===== src/rtl/vreg_access_sequencer_pkg.sv =====
// Shared vector-register crossbar types plus the sequencer's own state encoding.
package vreg_access_sequencer_pkg;

  localparam int VECTOR_REG_DEPTH  = 32;
  localparam int VECTOR_REG_WIDTH  = 32;
  localparam int NUM_OF_VECTOR_REG = 8;

  localparam int ADDR_W  = $clog2(VECTOR_REG_DEPTH);
  localparam int LEN_W   = $clog2(VECTOR_REG_DEPTH) + 1;
  localparam int OUTST_W = LEN_W;
  localparam int PTR_W   = $clog2(NUM_OF_VECTOR_REG);

  typedef enum logic {
    READ_REQ  = 1'b0,
    WRITE_REQ = 1'b1
  } access_type_t;

  typedef enum logic [1:0] {
    IDLE  = 2'd0,
    ISSUE = 2'd1,
    DRAIN = 2'd2
  } vseq_state_t;

  typedef struct packed {
    logic                        vld;
    access_type_t                access_type;
    logic [PTR_W-1:0]            vec_reg_ptr;
    logic [ADDR_W-1:0]           addr;
    logic [LEN_W-1:0]            access_length;
    logic [VECTOR_REG_WIDTH-1:0] data;
  } cntrl_req_t;

  // Element address inside one register; wraps silently past the top entry.
  function automatic logic [ADDR_W-1:0] elem_addr(input logic [ADDR_W-1:0] base,
                                                  input logic [LEN_W-1:0]  offset);
    return ADDR_W'({1'b0, base} + offset);
  endfunction

endpackage


===== src/rtl/vreg_access_sequencer_if.sv =====
// One lane request port of the vector-register crossbar.
interface vreg_access_sequencer_if;
  import vreg_access_sequencer_pkg::*;

  cntrl_req_t req;
  logic       reg_req_grant;
  logic       rsp_vld;

  // Sequencer side: drives requests, sees grant and read responses.
  modport master (output req, input reg_req_grant, input rsp_vld);
  // Crossbar side.
  modport slave  (input req, output reg_req_grant, output rsp_vld);
endinterface


===== src/rtl/vreg_access_sequencer.sv =====
// Turns one vector-register access command into per-element crossbar requests,
// tracks outstanding reads and pulses done when the whole access has retired.
module vreg_access_sequencer
  import vreg_access_sequencer_pkg::*;
(
  input  logic                        clk,
  input  logic                        reset,
  input  logic                        cmd_vld,
  output logic                        cmd_rdy,
  input  access_type_t                cmd_access_type,
  input  logic [PTR_W-1:0]            cmd_vec_reg_ptr,
  input  logic [ADDR_W-1:0]           cmd_base_addr,
  input  logic [LEN_W-1:0]            cmd_length,
  input  logic                        wdata_vld,
  input  logic [VECTOR_REG_WIDTH-1:0] wdata,
  output logic                        wdata_rdy,
  vreg_access_sequencer_if.master     xbar,
  output logic                        rd_elem_vld,
  output logic [LEN_W-1:0]            rd_elem_idx,
  output logic                        busy,
  output logic                        done,
  output logic                        err_rsp
);

  vseq_state_t        state_q, state_d;
  access_type_t       type_q, type_d;
  logic [PTR_W-1:0]   ptr_q, ptr_d;
  logic [ADDR_W-1:0]  base_q, base_d;
  logic [LEN_W-1:0]   len_q, len_d;
  logic [LEN_W-1:0]   issued_q, issued_d;
  logic [LEN_W-1:0]   returned_q, returned_d;
  logic [OUTST_W-1:0] outst_q, outst_d;
  logic               done_q, done_d;
  logic               err_q, err_d;

  cntrl_req_t req_c;
  logic       is_read;
  logic       grant;
  logic       rd_grant;
  logic       outst_nz;
  logic       rsp_accept;
  logic       last_grant;

  assign is_read = (type_q == READ_REQ);

  // Request is built only from registered state and the write-data source,
  // so grant/response never feed back into it within a cycle.
  always_comb begin
    req_c = '0;
    if (state_q == ISSUE) begin
      req_c.vld           = is_read ? 1'b1 : wdata_vld;
      req_c.access_type   = type_q;
      req_c.vec_reg_ptr   = ptr_q;
      req_c.addr          = elem_addr(base_q, issued_q);
      req_c.access_length = len_q - issued_q;
      req_c.data          = wdata;
    end
  end

  assign xbar.req    = req_c;
  assign grant       = req_c.vld & xbar.reg_req_grant;
  assign rd_grant    = grant & is_read;
  assign outst_nz    = (outst_q != '0);
  assign rsp_accept  = xbar.rsp_vld & outst_nz;
  assign last_grant  = grant & (issued_q == len_q - LEN_W'(1));

  assign wdata_rdy   = grant & ~is_read;
  assign rd_elem_vld = rsp_accept;
  assign rd_elem_idx = returned_q;
  assign cmd_rdy     = (state_q == IDLE);
  assign busy        = (state_q != IDLE);
  assign done        = done_q;
  assign err_rsp     = err_q;

  // Next-state, command latch and counter updates.
  always_comb begin
    // NOTE: every _d starts from its hold value so no branch can leave one unassigned and infer a latch.
    state_d    = state_q;
    type_d     = type_q;
    ptr_d      = ptr_q;
    base_d     = base_q;
    len_d      = len_q;
    done_d     = 1'b0;
    err_d      = err_q | (xbar.rsp_vld & ~outst_nz);
    issued_d   = issued_q + LEN_W'(grant);
    returned_d = returned_q + LEN_W'(rsp_accept);
    outst_d    = outst_q;
    if (rd_grant && !rsp_accept)      outst_d = outst_q + OUTST_W'(1);
    else if (!rd_grant && rsp_accept) outst_d = outst_q - OUTST_W'(1);

    unique case (state_q)
      IDLE: begin
        if (cmd_vld) begin
          type_d     = cmd_access_type;
          ptr_d      = cmd_vec_reg_ptr;
          base_d     = cmd_base_addr;
          len_d      = cmd_length;
          issued_d   = '0;
          returned_d = '0;
          if (cmd_length == '0) done_d  = 1'b1;
          else                  state_d = ISSUE;
        end
      end
      ISSUE: begin
        if (last_grant) begin
          if (!is_read || outst_d == '0) begin
            state_d = IDLE;
            done_d  = 1'b1;
          end else begin
            state_d = DRAIN;
          end
        end
      end
      DRAIN: begin
        if (outst_d == '0) begin
          state_d = IDLE;
          done_d  = 1'b1;
        end
      end
      default: state_d = IDLE;
    endcase
  end

  // State and counter registers; reset abandons any command in flight.
  always_ff @(posedge clk or negedge reset) begin
    if (!reset) begin
      state_q    <= IDLE;
      type_q     <= READ_REQ;
      ptr_q      <= '0;
      base_q     <= '0;
      len_q      <= '0;
      issued_q   <= '0;
      returned_q <= '0;
      outst_q    <= '0;
      done_q     <= 1'b0;
      err_q      <= 1'b0;
    end else begin
      // NOTE: non-blocking so every register samples pre-edge values regardless of statement order.
      state_q    <= state_d;
      type_q     <= type_d;
      ptr_q      <= ptr_d;
      base_q     <= base_d;
      len_q      <= len_d;
      issued_q   <= issued_d;
      returned_q <= returned_d;
      outst_q    <= outst_d;
      done_q     <= done_d;
      err_q      <= err_d;
    end
  end

endmodule


===== src/flat_wrapper.sv =====
// flat-port wrapper written by rule: the top's interface ports become plain ports
module vreg_access_sequencer_flat import vreg_access_sequencer_pkg::*;
  (clk, reset, cmd_vld, cmd_rdy, cmd_access_type, cmd_vec_reg_ptr, cmd_base_addr, cmd_length, wdata_vld, wdata, wdata_rdy, rd_elem_vld, rd_elem_idx, busy, done, err_rsp, xbar_req, xbar_reg_req_grant, xbar_rsp_vld);
  vreg_access_sequencer_if xbar_i ();
  input  logic clk;
  input  logic reset;
  input  logic cmd_vld;
  output logic cmd_rdy;
  input  access_type_t cmd_access_type;
  input  logic [PTR_W-1:0] cmd_vec_reg_ptr;
  input  logic [ADDR_W-1:0] cmd_base_addr;
  input  logic [LEN_W-1:0] cmd_length;
  input  logic wdata_vld;
  input  logic [VECTOR_REG_WIDTH-1:0] wdata;
  output logic wdata_rdy;
  output logic rd_elem_vld;
  output logic [LEN_W-1:0] rd_elem_idx;
  output logic busy;
  output logic done;
  output logic err_rsp;
  output wire logic [$bits(xbar_i.req)-1:0] xbar_req;
  input wire logic [$bits(xbar_i.reg_req_grant)-1:0] xbar_reg_req_grant;
  input wire logic [$bits(xbar_i.rsp_vld)-1:0] xbar_rsp_vld;
  assign xbar_req = xbar_i.req;
  assign xbar_i.reg_req_grant = xbar_reg_req_grant;
  assign xbar_i.rsp_vld = xbar_rsp_vld;
  vreg_access_sequencer u_core (.clk(clk), .reset(reset), .cmd_vld(cmd_vld), .cmd_rdy(cmd_rdy), .cmd_access_type(cmd_access_type), .cmd_vec_reg_ptr(cmd_vec_reg_ptr), .cmd_base_addr(cmd_base_addr), .cmd_length(cmd_length), .wdata_vld(wdata_vld), .wdata(wdata), .wdata_rdy(wdata_rdy), .xbar(xbar_i), .rd_elem_vld(rd_elem_vld), .rd_elem_idx(rd_elem_idx), .busy(busy), .done(done), .err_rsp(err_rsp));
endmodule

===== config.mk =====
export PLATFORM = ihp-sg13g2
export DESIGN_NAME = vreg_access_sequencer_flat
export DESIGN_NICKNAME = d
export VERILOG_FILES = /design/src/rtl/vreg_access_sequencer_pkg.sv /design/src/rtl/vreg_access_sequencer_if.sv /design/src/rtl/vreg_access_sequencer.sv /design/src/flat_wrapper.sv
export SDC_FILE = /design/constraint.sdc
export NUM_CORES = 1
export LEC_CHECK = 0
export BUFFER_PORTS_ARGS = -buffer_cell sg13g2_buf_2
export CAP_MARGIN = 10
export CELL_PAD_IN_SITES_DETAIL_PLACEMENT = 0
export CELL_PAD_IN_SITES_GLOBAL_PLACEMENT = 1
export CORE_ASPECT_RATIO = 1.1
export CORE_MARGIN = 20
export CORE_UTILIZATION = 30
export CTS_CLUSTER_SIZE = 4
export DETAILED_ROUTE_END_ITERATION = 8
export MAX_ROUTING_LAYER = Metal4
export PLACE_DENSITY = 0.71
export SYNTH_ARGS = -nofsm -noshare
export SYNTH_HDL_FRONTEND = slang
export SYNTH_SLANG_ARGS = --single-unit

===== constraint.sdc =====
create_clock -name clk -period 1.37 [get_ports clk]
set_input_delay 0.137 -clock clk [delete_from_list [all_inputs] [get_ports clk]]
set_output_delay 0.137 -clock clk [all_outputs]
set_load 0.02 [all_outputs]

==> metrics.md, run 1 <==
| Metric | Value |
|---|---|
| Worst path required time | 1230 ps |
| Synth Net Count | around 350 |
| Root Buffer | buf_4 |
| Post-Syn Area | 4520 µm² |
| Die ar. | 26500 µm² |
| Grt total ovfl | 0 |
| Leakage | about 570 nW |
| Status | finished, violations left |
| Non-filler cells, final | 449 |
| Vias in the first global route | ~2.5k |
| Placement Rows | 33 |
| Post-DP HPWL | between 9000 and 10000 µm |
| Seq/Total Area, Yosys | between 40% and 50% |
| Initial drt markers | ~110 |
| Clock sink total | 37 |
| Crit start category | flip-flop |
| Total power | 6.14 mW |
| Area grow syn2layout | 30.6% |
| Die Wd | approximately 160 µm |
| Final RePlAce weighted congestion | around 0.61 |
| Clock transition at the registers of the reported paths | roughly 40 ps |
| Post-detailed-route count of antenna-violating nets | 0 |
| Vias per inst | 5.35 |
| YS warnings | 1 |
| Worst r2r path cells | 5 |
| Mapped Cells | around 300 |
| Initial antenna violation count | 0 |
| RSZ-0062 raised after global routing | yes |
| Nets | ~500 |
| GRT Util Overall | 7.74% |
| Post-Route WL | ~11000 µm |
| Clock skew | 4.83 ps |
| Clock Tree Buf Depth | 2 |
| Crit path max fanout | 5 |
| Worst Setup Slack, final | -12.8 ps |
| H-tree lvl count | 3 |
| R2R Path Start | u_core.state_q[1]$_DFFE_PN0P_ |
| Pre-CTS setup slack | slightly below 90 ps |
| # Taps | 0 |
| WL Metal3 | 4850 µm |
| Number of remaining DRC errors | 0 |
| First drt pass iteration count | 4 |
| WS Path Type | flip-flop to primary output |
| Slew Viols, Final | 0 |
| Slowest stage cell, crit path | dfrbpq_2 |
| Port Buffers | roughly 110 |
| Via count | between 2k and 2.5k |
| CP Cell Sequence | nor2b_2 > a22oi_1 > and4_1 > a21o_1 > buf_1 > xnor2_1 > nor2_1 > buf_2 |
| Ranking of synthesized cells by area | dfrbpq_1 (40%), and2_1 (7.8%), nor2_1 (6.1%), xnor2_1 (6.1%), mux2_1 (5.6%) |
| Fin util | between 40% and 50% |
| DR WL/cell | roughly 25 µm |
| Wire length on Metal2 | between 6000 and 7000 µm |
| Pin count of the biggest net entering global routing | 9 |
| Post-DP Area | approximately 5600 µm² |
| Hold Crit Class | input port to flip-flop |
| Share of the synthesized area in the top cell type | 40.1% |
| Commonest cells post-synth | and2_1 (39), nor2_1 (38), dfrbpq_1 (37) |
| Crit path from | u_core.issued_q[1]$_DFF_PN0_ |
| Failing checks | setup timing |
| Dpl cells | 425 |
| Reg2reg end | u_core.done$_DFF_PN0_ |
| Worst-Skew Late Latency | 220 ps |
| Fmax | 723 MHz |
| Dominant cell by count in the synthesized netlist | and2_1 |
| I/O pin count | ~110 |
| Unique masters post-synth | 32 |
| Top cell type by total area after synthesis | dfrbpq_1 |
| Metal4 WL | 101 µm |
| Worst slew pin tran | approximately 300 ps |
| Slew Limit Headroom | 88.0% |
| Period Utilization, post-route | 101% |
| Die Span Y | approximately 170 µm |
| First-pass GRT wire length | approximately 17000 µm |
| WP data arrival | about 1300 ps |
| Post-route minimum period | approximately 1400 ps |
| Worst path max stage delay | around 200 ps |
| Final Hold Vio Count | 0 |
| Setup-failing EPs final | 3 |
| Max-fanout violation count | 0 |
| Synth Flop Type | dfrbpq_1 |
| Core area | roughly 15000 µm² |
| Nature of the critical path endpoint | primary output |
| Diode count | 0 |
| Initial Util | between 30% and 40% |
| CTS tree | built |
| Post-route cell area | ~5900 µm² |
| Maximum vdd ir drop | between 0.008 and 0.009 V |
| Post-Syn Area per Cell | around 15 µm² |
| Cts bufs inserted | 9 |
| Share of cells above drive strength 1 | approximately a third |
| Worst setup path endpoint | xbar_req[36] |
| Worst reg-to-reg setup slack | between 100 and 150 ps |
| Synth Register Bits | 37 |
| Power density cells | between 1000 and 1500 nW/µm² |
| Max_cap viols | 0 |
==> flip-flops by register name, summed over array words and instances, names as in the netlist <==
signal	count
u_core.issued_q	6
u_core.len_q	6
u_core.outst_q	6
u_core.rd_elem_idx	6
u_core.base_q	5
u_core.ptr_q	3
u_core.state_q	2
u_core.done	1
u_core.err_rsp	1
u_core.type_q	1
==> power breakdown <==
group / internal, mW / total (mW) / switching (mW)
combinational: 1.51 / 3.25 / 1.74
sequential: 2.10 / 2.40 / 0.303
clock: 0.247 / 0.490 / 0.243
==> cells by family (layout without fill, tap and decap cells) <==
logic type	after synthesis	in the layout	share of synthesized area [%]
compound gates	37	37	8.27
xor+xnor	36	36	11.6
buf+inv	23	173	4.34
mux	14	14	5.62
flops	37	37	40.1
simple gates	152	152	30.1
==> worst max-delay path: cells and delay by family, from the launching register on <==
family	cells	cell delay, ps
DFF	1	200
xor gates and xnor gates	1	60
and+or+nand+nor	3	350
AOI/OAI and AO/OA	2	220
buffers and inverters	2	190
==> metal layers <==
layer	part of all wire [%]	GRT usage [%]	vias to the layer above
Metal5	0	-	-
Metal4	0.91	0	0
Metal3	44	8.86	19
Metal2	55	14.1	1055
Metal1	-	-	1326
==> how the worst min path moves through the flow <==
stage | from | end | cells after the start
5_1_grt | cmd_length[2] | u_core.len_q[2]$_DFFE_PN0P_ | 3
3_5_place_dp | u_core.err_rsp$_DFF_PN0_ | u_core.err_rsp$_DFF_PN0_ | 1
3_3_place_gp | u_core.err_rsp$_DFF_PN0_ | u_core.err_rsp$_DFF_PN0_ | 1
6_report | cmd_length[2] | u_core.len_q[2]$_DFFE_PN0P_ | 3
4_1_cts | cmd_length[2] | u_core.len_q[2]$_DFFE_PN0P_ | 3
2_1_floorplan | reset | u_core.base_q[0]$_DFFE_PN0P_ | 0
==> per-stage QoR <==
stage / hold slack (ps) / setup TNS [ps]
6_report: 80.6 / -24.8
5_1_grt: 67.3 / -436
4_1_cts: 64.7 / -110
3_5_place_dp: 278 / 0
3_3_place_gp: 275 / 0
2_1_floorplan: 233 / 0
==> area by class of cell <==
cell class	instances	area (µm²)
fill	948	8650
multi-input combinational	239	2530
sequential	37	1830
timing repair buffer	156	1370
clock buffer	9	131
inverter	5	29.0
clock inverter	3	16.3
==> layout by cell type (no fill, tap or decap), types with 7 or more instances in the layout <==
| cell type | count |
|---|---|
| a21oi_1 | 11 |
| and2_1 | 39 |
| buf_1 | 33 |
| buf_2 | 120 |
| buf_4 | 12 |
| dfrbpq_1 | 30 |
| dfrbpq_2 | 7 |
| inv_1 | 7 |
| mux2_1 | 14 |
| nand2_1 | 17 |
| nand3_1 | 10 |
| nor2_1 | 37 |
| nor2b_1 | 12 |
| o21ai_1 | 15 |
| xnor2_1 | 19 |
| xor2_1 | 17 |
==> repair_timing <==
action,in CTS,in global routing
resized for setup,12,8
setup buffers,8,4
pin swaps,6,5
hold buffers,0,0
setup endpoints to repair,30,32
Note: power is estimated with default switching activity, not from simulation.
==> inputs of run 2 (changes only) <==
--- a/config.mk
+++ b/config.mk
@@ -5,17 +5,18 @@
 export SDC_FILE = /design/constraint.sdc
 export NUM_CORES = 1
 export LEC_CHECK = 0
+export ABC_AREA = 1
 export BUFFER_PORTS_ARGS = -buffer_cell sg13g2_buf_2
 export CAP_MARGIN = 10
 export CELL_PAD_IN_SITES_DETAIL_PLACEMENT = 0
 export CELL_PAD_IN_SITES_GLOBAL_PLACEMENT = 1
 export CORE_ASPECT_RATIO = 1.1
 export CORE_MARGIN = 20
-export CORE_UTILIZATION = 30
+export CORE_UTILIZATION = 36
 export CTS_CLUSTER_SIZE = 4
 export DETAILED_ROUTE_END_ITERATION = 8
 export MAX_ROUTING_LAYER = Metal4
-export PLACE_DENSITY = 0.71
+export PLACE_DENSITY = 0.85
 export SYNTH_ARGS = -nofsm -noshare
 export SYNTH_HDL_FRONTEND = slang
 export SYNTH_SLANG_ARGS = --single-unit
==> run 2 against run 1 <==
The flow still finishes with violations (setup timing); sequential cell count stayed put; power is 1.2% higher; register-to-register slack worse by 150 ps; global-route usage is 1.5 points higher; clock skew is 1.0 ps lower; count of clock-buffer cells in the layout stayed put; critical path depth is 2 higher.
==> metrics.md, run 2 <==
| Metric | Value |
|---|---|
| Non-filler cells, final | 496 |
| Top cell type by total area after synthesis | dfrbpq_1 |
| WL Metal3 | between 4000 and 5000 µm |
| Pre-CTS setup slack | 8.88 ps |
| Diode count | 0 |
| DR WL/cell | ~23 µm |
| CTS tree | built |
| Worst path max stage delay | 210 ps |
| Placement Rows | 29 |
| Sw frac | between 30% and 40% |
| # fillers | slightly below 700 |
| Die Wd | about 140 µm |
| Initial antenna violation count | 0 |
| Status | finished, violations left |
| Vias in the first global route | approximately 2.6k |
| Crit start category | flip-flop |
| Most frequent cells in the layout | buf_2 (117), buf_1 (55), nor2b_1 (45), inv_1 (36), nand2_1 (34) |
| CP bufs+invs | 2 |
| Port Buffers | approximately 110 |
| Unique masters post-synth | 27 |
| Root Buffer | buf_4 |
| Hold slack | around 76 ps |
| GRT Util Overall | 9.20% |
| Leakage | roughly 360 nW |
| YS warnings | 1 |
| Maximum vdd ir drop | roughly 0.011 V |
| Portion of netlist area occupied by mux cells | approximately 3.8% |
| Failing checks | setup timing |
| RSZ-0062 raised after global routing | yes |
| Power density cells | ~1000 nW/µm² |
| Dpl cells | between 400 and 500 |
| Fin util | a little over half |
| I/O pin count | roughly 110 |
| Crit path max fanout | 4 |
| Hold-fix buffers, CTS | 0 |
| Slowest stage cell, crit path | dfrbpq_2 |
| Compound-cell area share of the yosys netlist | 6.47% |
| Number of remaining DRC errors | 0 |
| Post-route cell area | between 6000 and 7000 µm² |
| Post-synthesis simple-gate area fraction | a little over a third |
| Mapped Cells | 318 |
| Commonest cells post-synth | nor2b_1 (50), nand2_1 (44), inv_1 (39) |
| Max_cap viols | 0 |
| Via count | between 2k and 3k |
| Seq/Total Area, Yosys | 42.5% |
| Combinational group share of total power | 55.1% |
| Synth Register Bits | 37 |
| Ranking of synthesized cells by area | dfrbpq_1 (42%), nor2b_1 (11%), nand2_1 (7.5%), nor2_1 (6.1%), inv_1 (5.0%) |
| Share of the synthesized area in the top cell type | around 42% |
| Nature of the critical path endpoint | primary output |
| Flop pwr share | ~37% |
| H-tree lvl count | 3 |
| Slew Viols, Final | 0 |
| Worst-Skew Late Latency | ~220 ps |
| CP Cell Sequence | xor2_1 > nor2b_2 > a21oi_2 > a21oi_2 > nand2_2 > o21ai_1 > nand2_2 > buf_1 > nor2b_1 > buf_2 |
| Largest family of logic cells by synthesized area | simple AND/OR/NAND/NOR gates |
| Post-route minimum period | between 1000 and 1500 ps |
| Die ar. | approximately 22000 µm² |
| Core area | approximately 11000 µm² |
| Setup-failing EPs final | 4 |
| Pin count of the biggest net entering global routing | 9 |
| Max-fanout violation count | 0 |
| Slew Limit Headroom | between 90 and 100% |
| Synth Flop Type | dfrbpq_1 |
| Vias per inst | a little over 5 |
| Post-Syn Area | roughly 4300 µm² |
| Worst slew pin tran | 247 ps |
| Post-DP Area | approximately 5400 µm² |
| Power share of the clock group | under 10% |
| Post-detailed-route count of antenna-violating nets | 0 |
| Initial drt markers | roughly 140 |
| Clock Tree Buf Depth | 2 |
| Die Span Y | between 150 and 200 µm |
| Final RePlAce weighted congestion | around 0.63 |
| WP data arrival | about 1300 ps |
| Sw Pwr | between 2 and 2.5 mW |
| WS Path Type | flip-flop to primary output |
| Post-DP HPWL | about 9000 µm |
| Clock transition at the registers of the reported paths | ~40 ps |
| Most common cell after layout, fill and taps aside | buf_2 |
| Dominant delay contributor by cell family on the critical path | simple AND/OR/NAND/NOR gates |
| Grt total ovfl | 0 |
| Final Hold Vio Count | 0 |
| Fmax | slightly below 700 MHz |
| Cts bufs inserted | 9 |
| Clock skew | around 3.8 ps |
| Clock sink total | 37 |
| Wire length on Metal2 | 6790 µm |
| Worst path required time | roughly 1200 ps |
| Post-synthesis xor/xnor area fraction | under 10% |
| # Taps | 0 |
| Dominant cell by count in the synthesized netlist | nor2b_1 |
| First drt pass iteration count | 4 |
| First-pass GRT wire length | between 15000 and 20000 µm |
| Nets | 548 |
| Metal4 WL | between 200 and 250 µm |
| Synth Net Count | between 300 and 400 |
| Period Utilization, post-route | 105% |
| Area grow syn2layout | 41.3% |
| Worst Setup Slack, final | -65.9 ps |
| Post-Syn Area per Cell | 13.4 µm² |
| Cell Int Power | 3.82 mW |
| Initial Util | around 38% |
| Hold Crit Class | input port to flip-flop |
| Share of cells above drive strength 1 | 38.7% |
| Post-Route WL | about 11000 µm |
==> run 2: cell types whose count changed in the layout (fill, tap and decap cells not counted), moves of 7 or more <==
cell | before | now
a21oi_2 | 0 | 8
and2_1 | 39 | 2
buf_1 | 33 | 55
inv_1 | 7 | 36
nand2_1 | 17 | 34
nand2_2 | 0 | 18
nor2_2 | 2 | 9
nor2b_1 | 12 | 45
nor3_1 | 4 | 17
xnor2_1 | 19 | 7
xor2_1 | 17 | 4
==> run 2: worst reg2reg max path: cells and delay by family (launching register included) <==
| family | cells | stage delay, ps |
|---|---|---|
| and+or+nand+nor | 11 | 780 |
| DFF | 1 | 170 |
| buffers and inverters | 2 | 170 |
| xor gates and xnor gates | 1 | 130 |
| AOI/OAI and AO/OA | 1 | 40 |
==> run 2: final cells by class <==
| class | instances | area, µm² | area share [%] |
|---|---|---|---|
| sequential | 37 | 1830 | 30.3 |
| clock buffer | 9 | 131 | 2.17 |
| timing repair buffer | 175 | 1510 | 25.1 |
| multi-input combinational | 231 | 2290 | 38.1 |
| inverter | 41 | 245 | 4.07 |
| clock inverter | 3 | 16.3 | 0.271 |
==> run 2: cell families after synthesis <==
logic type,Yosys count
DFF,37
buffers and inverters,50
and+or+nand+nor,181
xor gates and xnor gates,11
muxes,9
AOI/OAI and AO/OA,30
==> run 2: metrics by stage <==
step / power [mW] / setup TNS (ps)
global placement: 5.12 / 0
detailed placement: 5.14 / 0
CTS: 5.96 / -91.6
global route: 6.62 / -806
finish: 6.21 / -154
floorplan: 4.12 / 0
==> run 2: per-layer routing <==
layer	share of wire (%)	up-vias	GRT usage [%]
Metal5	0	-	-
Metal4	1.9	0	0.0617
Metal3	38	46	9.52
Metal2	60	1136	17.9
Metal1	-	1381	-
==> run 2: worst paths after layout <==
| check | from | to | slack, ps | cells past startpoint |
|---|---|---|---|---|
| worst max-delay path | u_core.issued_q[1]$_DFF_PN0_ | xbar_req[36] | -70 | 10 |
| worst min-delay path | cmd_base_addr[3] | u_core.base_q[3]$_DFFE_PN0P_ | 80 | 3 |
| worst max register to register | u_core.outst_q[4]$_DFF_PN0_ | u_core.done$_DFF_PN0_ | -40 | 15 |
| worst min register to register | u_core.err_rsp$_DFF_PN0_ | u_core.err_rsp$_DFF_PN0_ | 290 | 1 |
| max in group asynchronous | reset | u_core.outst_q[5]$_DFF_PN0_ | 910 | 2 |
| min in group asynchronous | reset | u_core.issued_q[0]$_DFF_PN0_ | 140 | 1 |
==> run 2: what timing repair did <==
action | CTS | global route
setup buffers | 22 | 20
resized for setup | 23 | 35
endpoints found under the setup margin | 15 | 23
gates cloned | 0 | 0
pin swaps | 5 | 20
==> run 2: power by group through the flow <==
stage                     clock (mW)  combinational (mW)  sequential, mW
final                          0.503                3.42            2.29
after global placement             0                2.85            2.27
after detailed placement           0                2.86            2.28
after CTS                      0.523                3.16            2.28
after floorplan                    0                1.83            2.29
after global routing           0.559                3.73            2.33
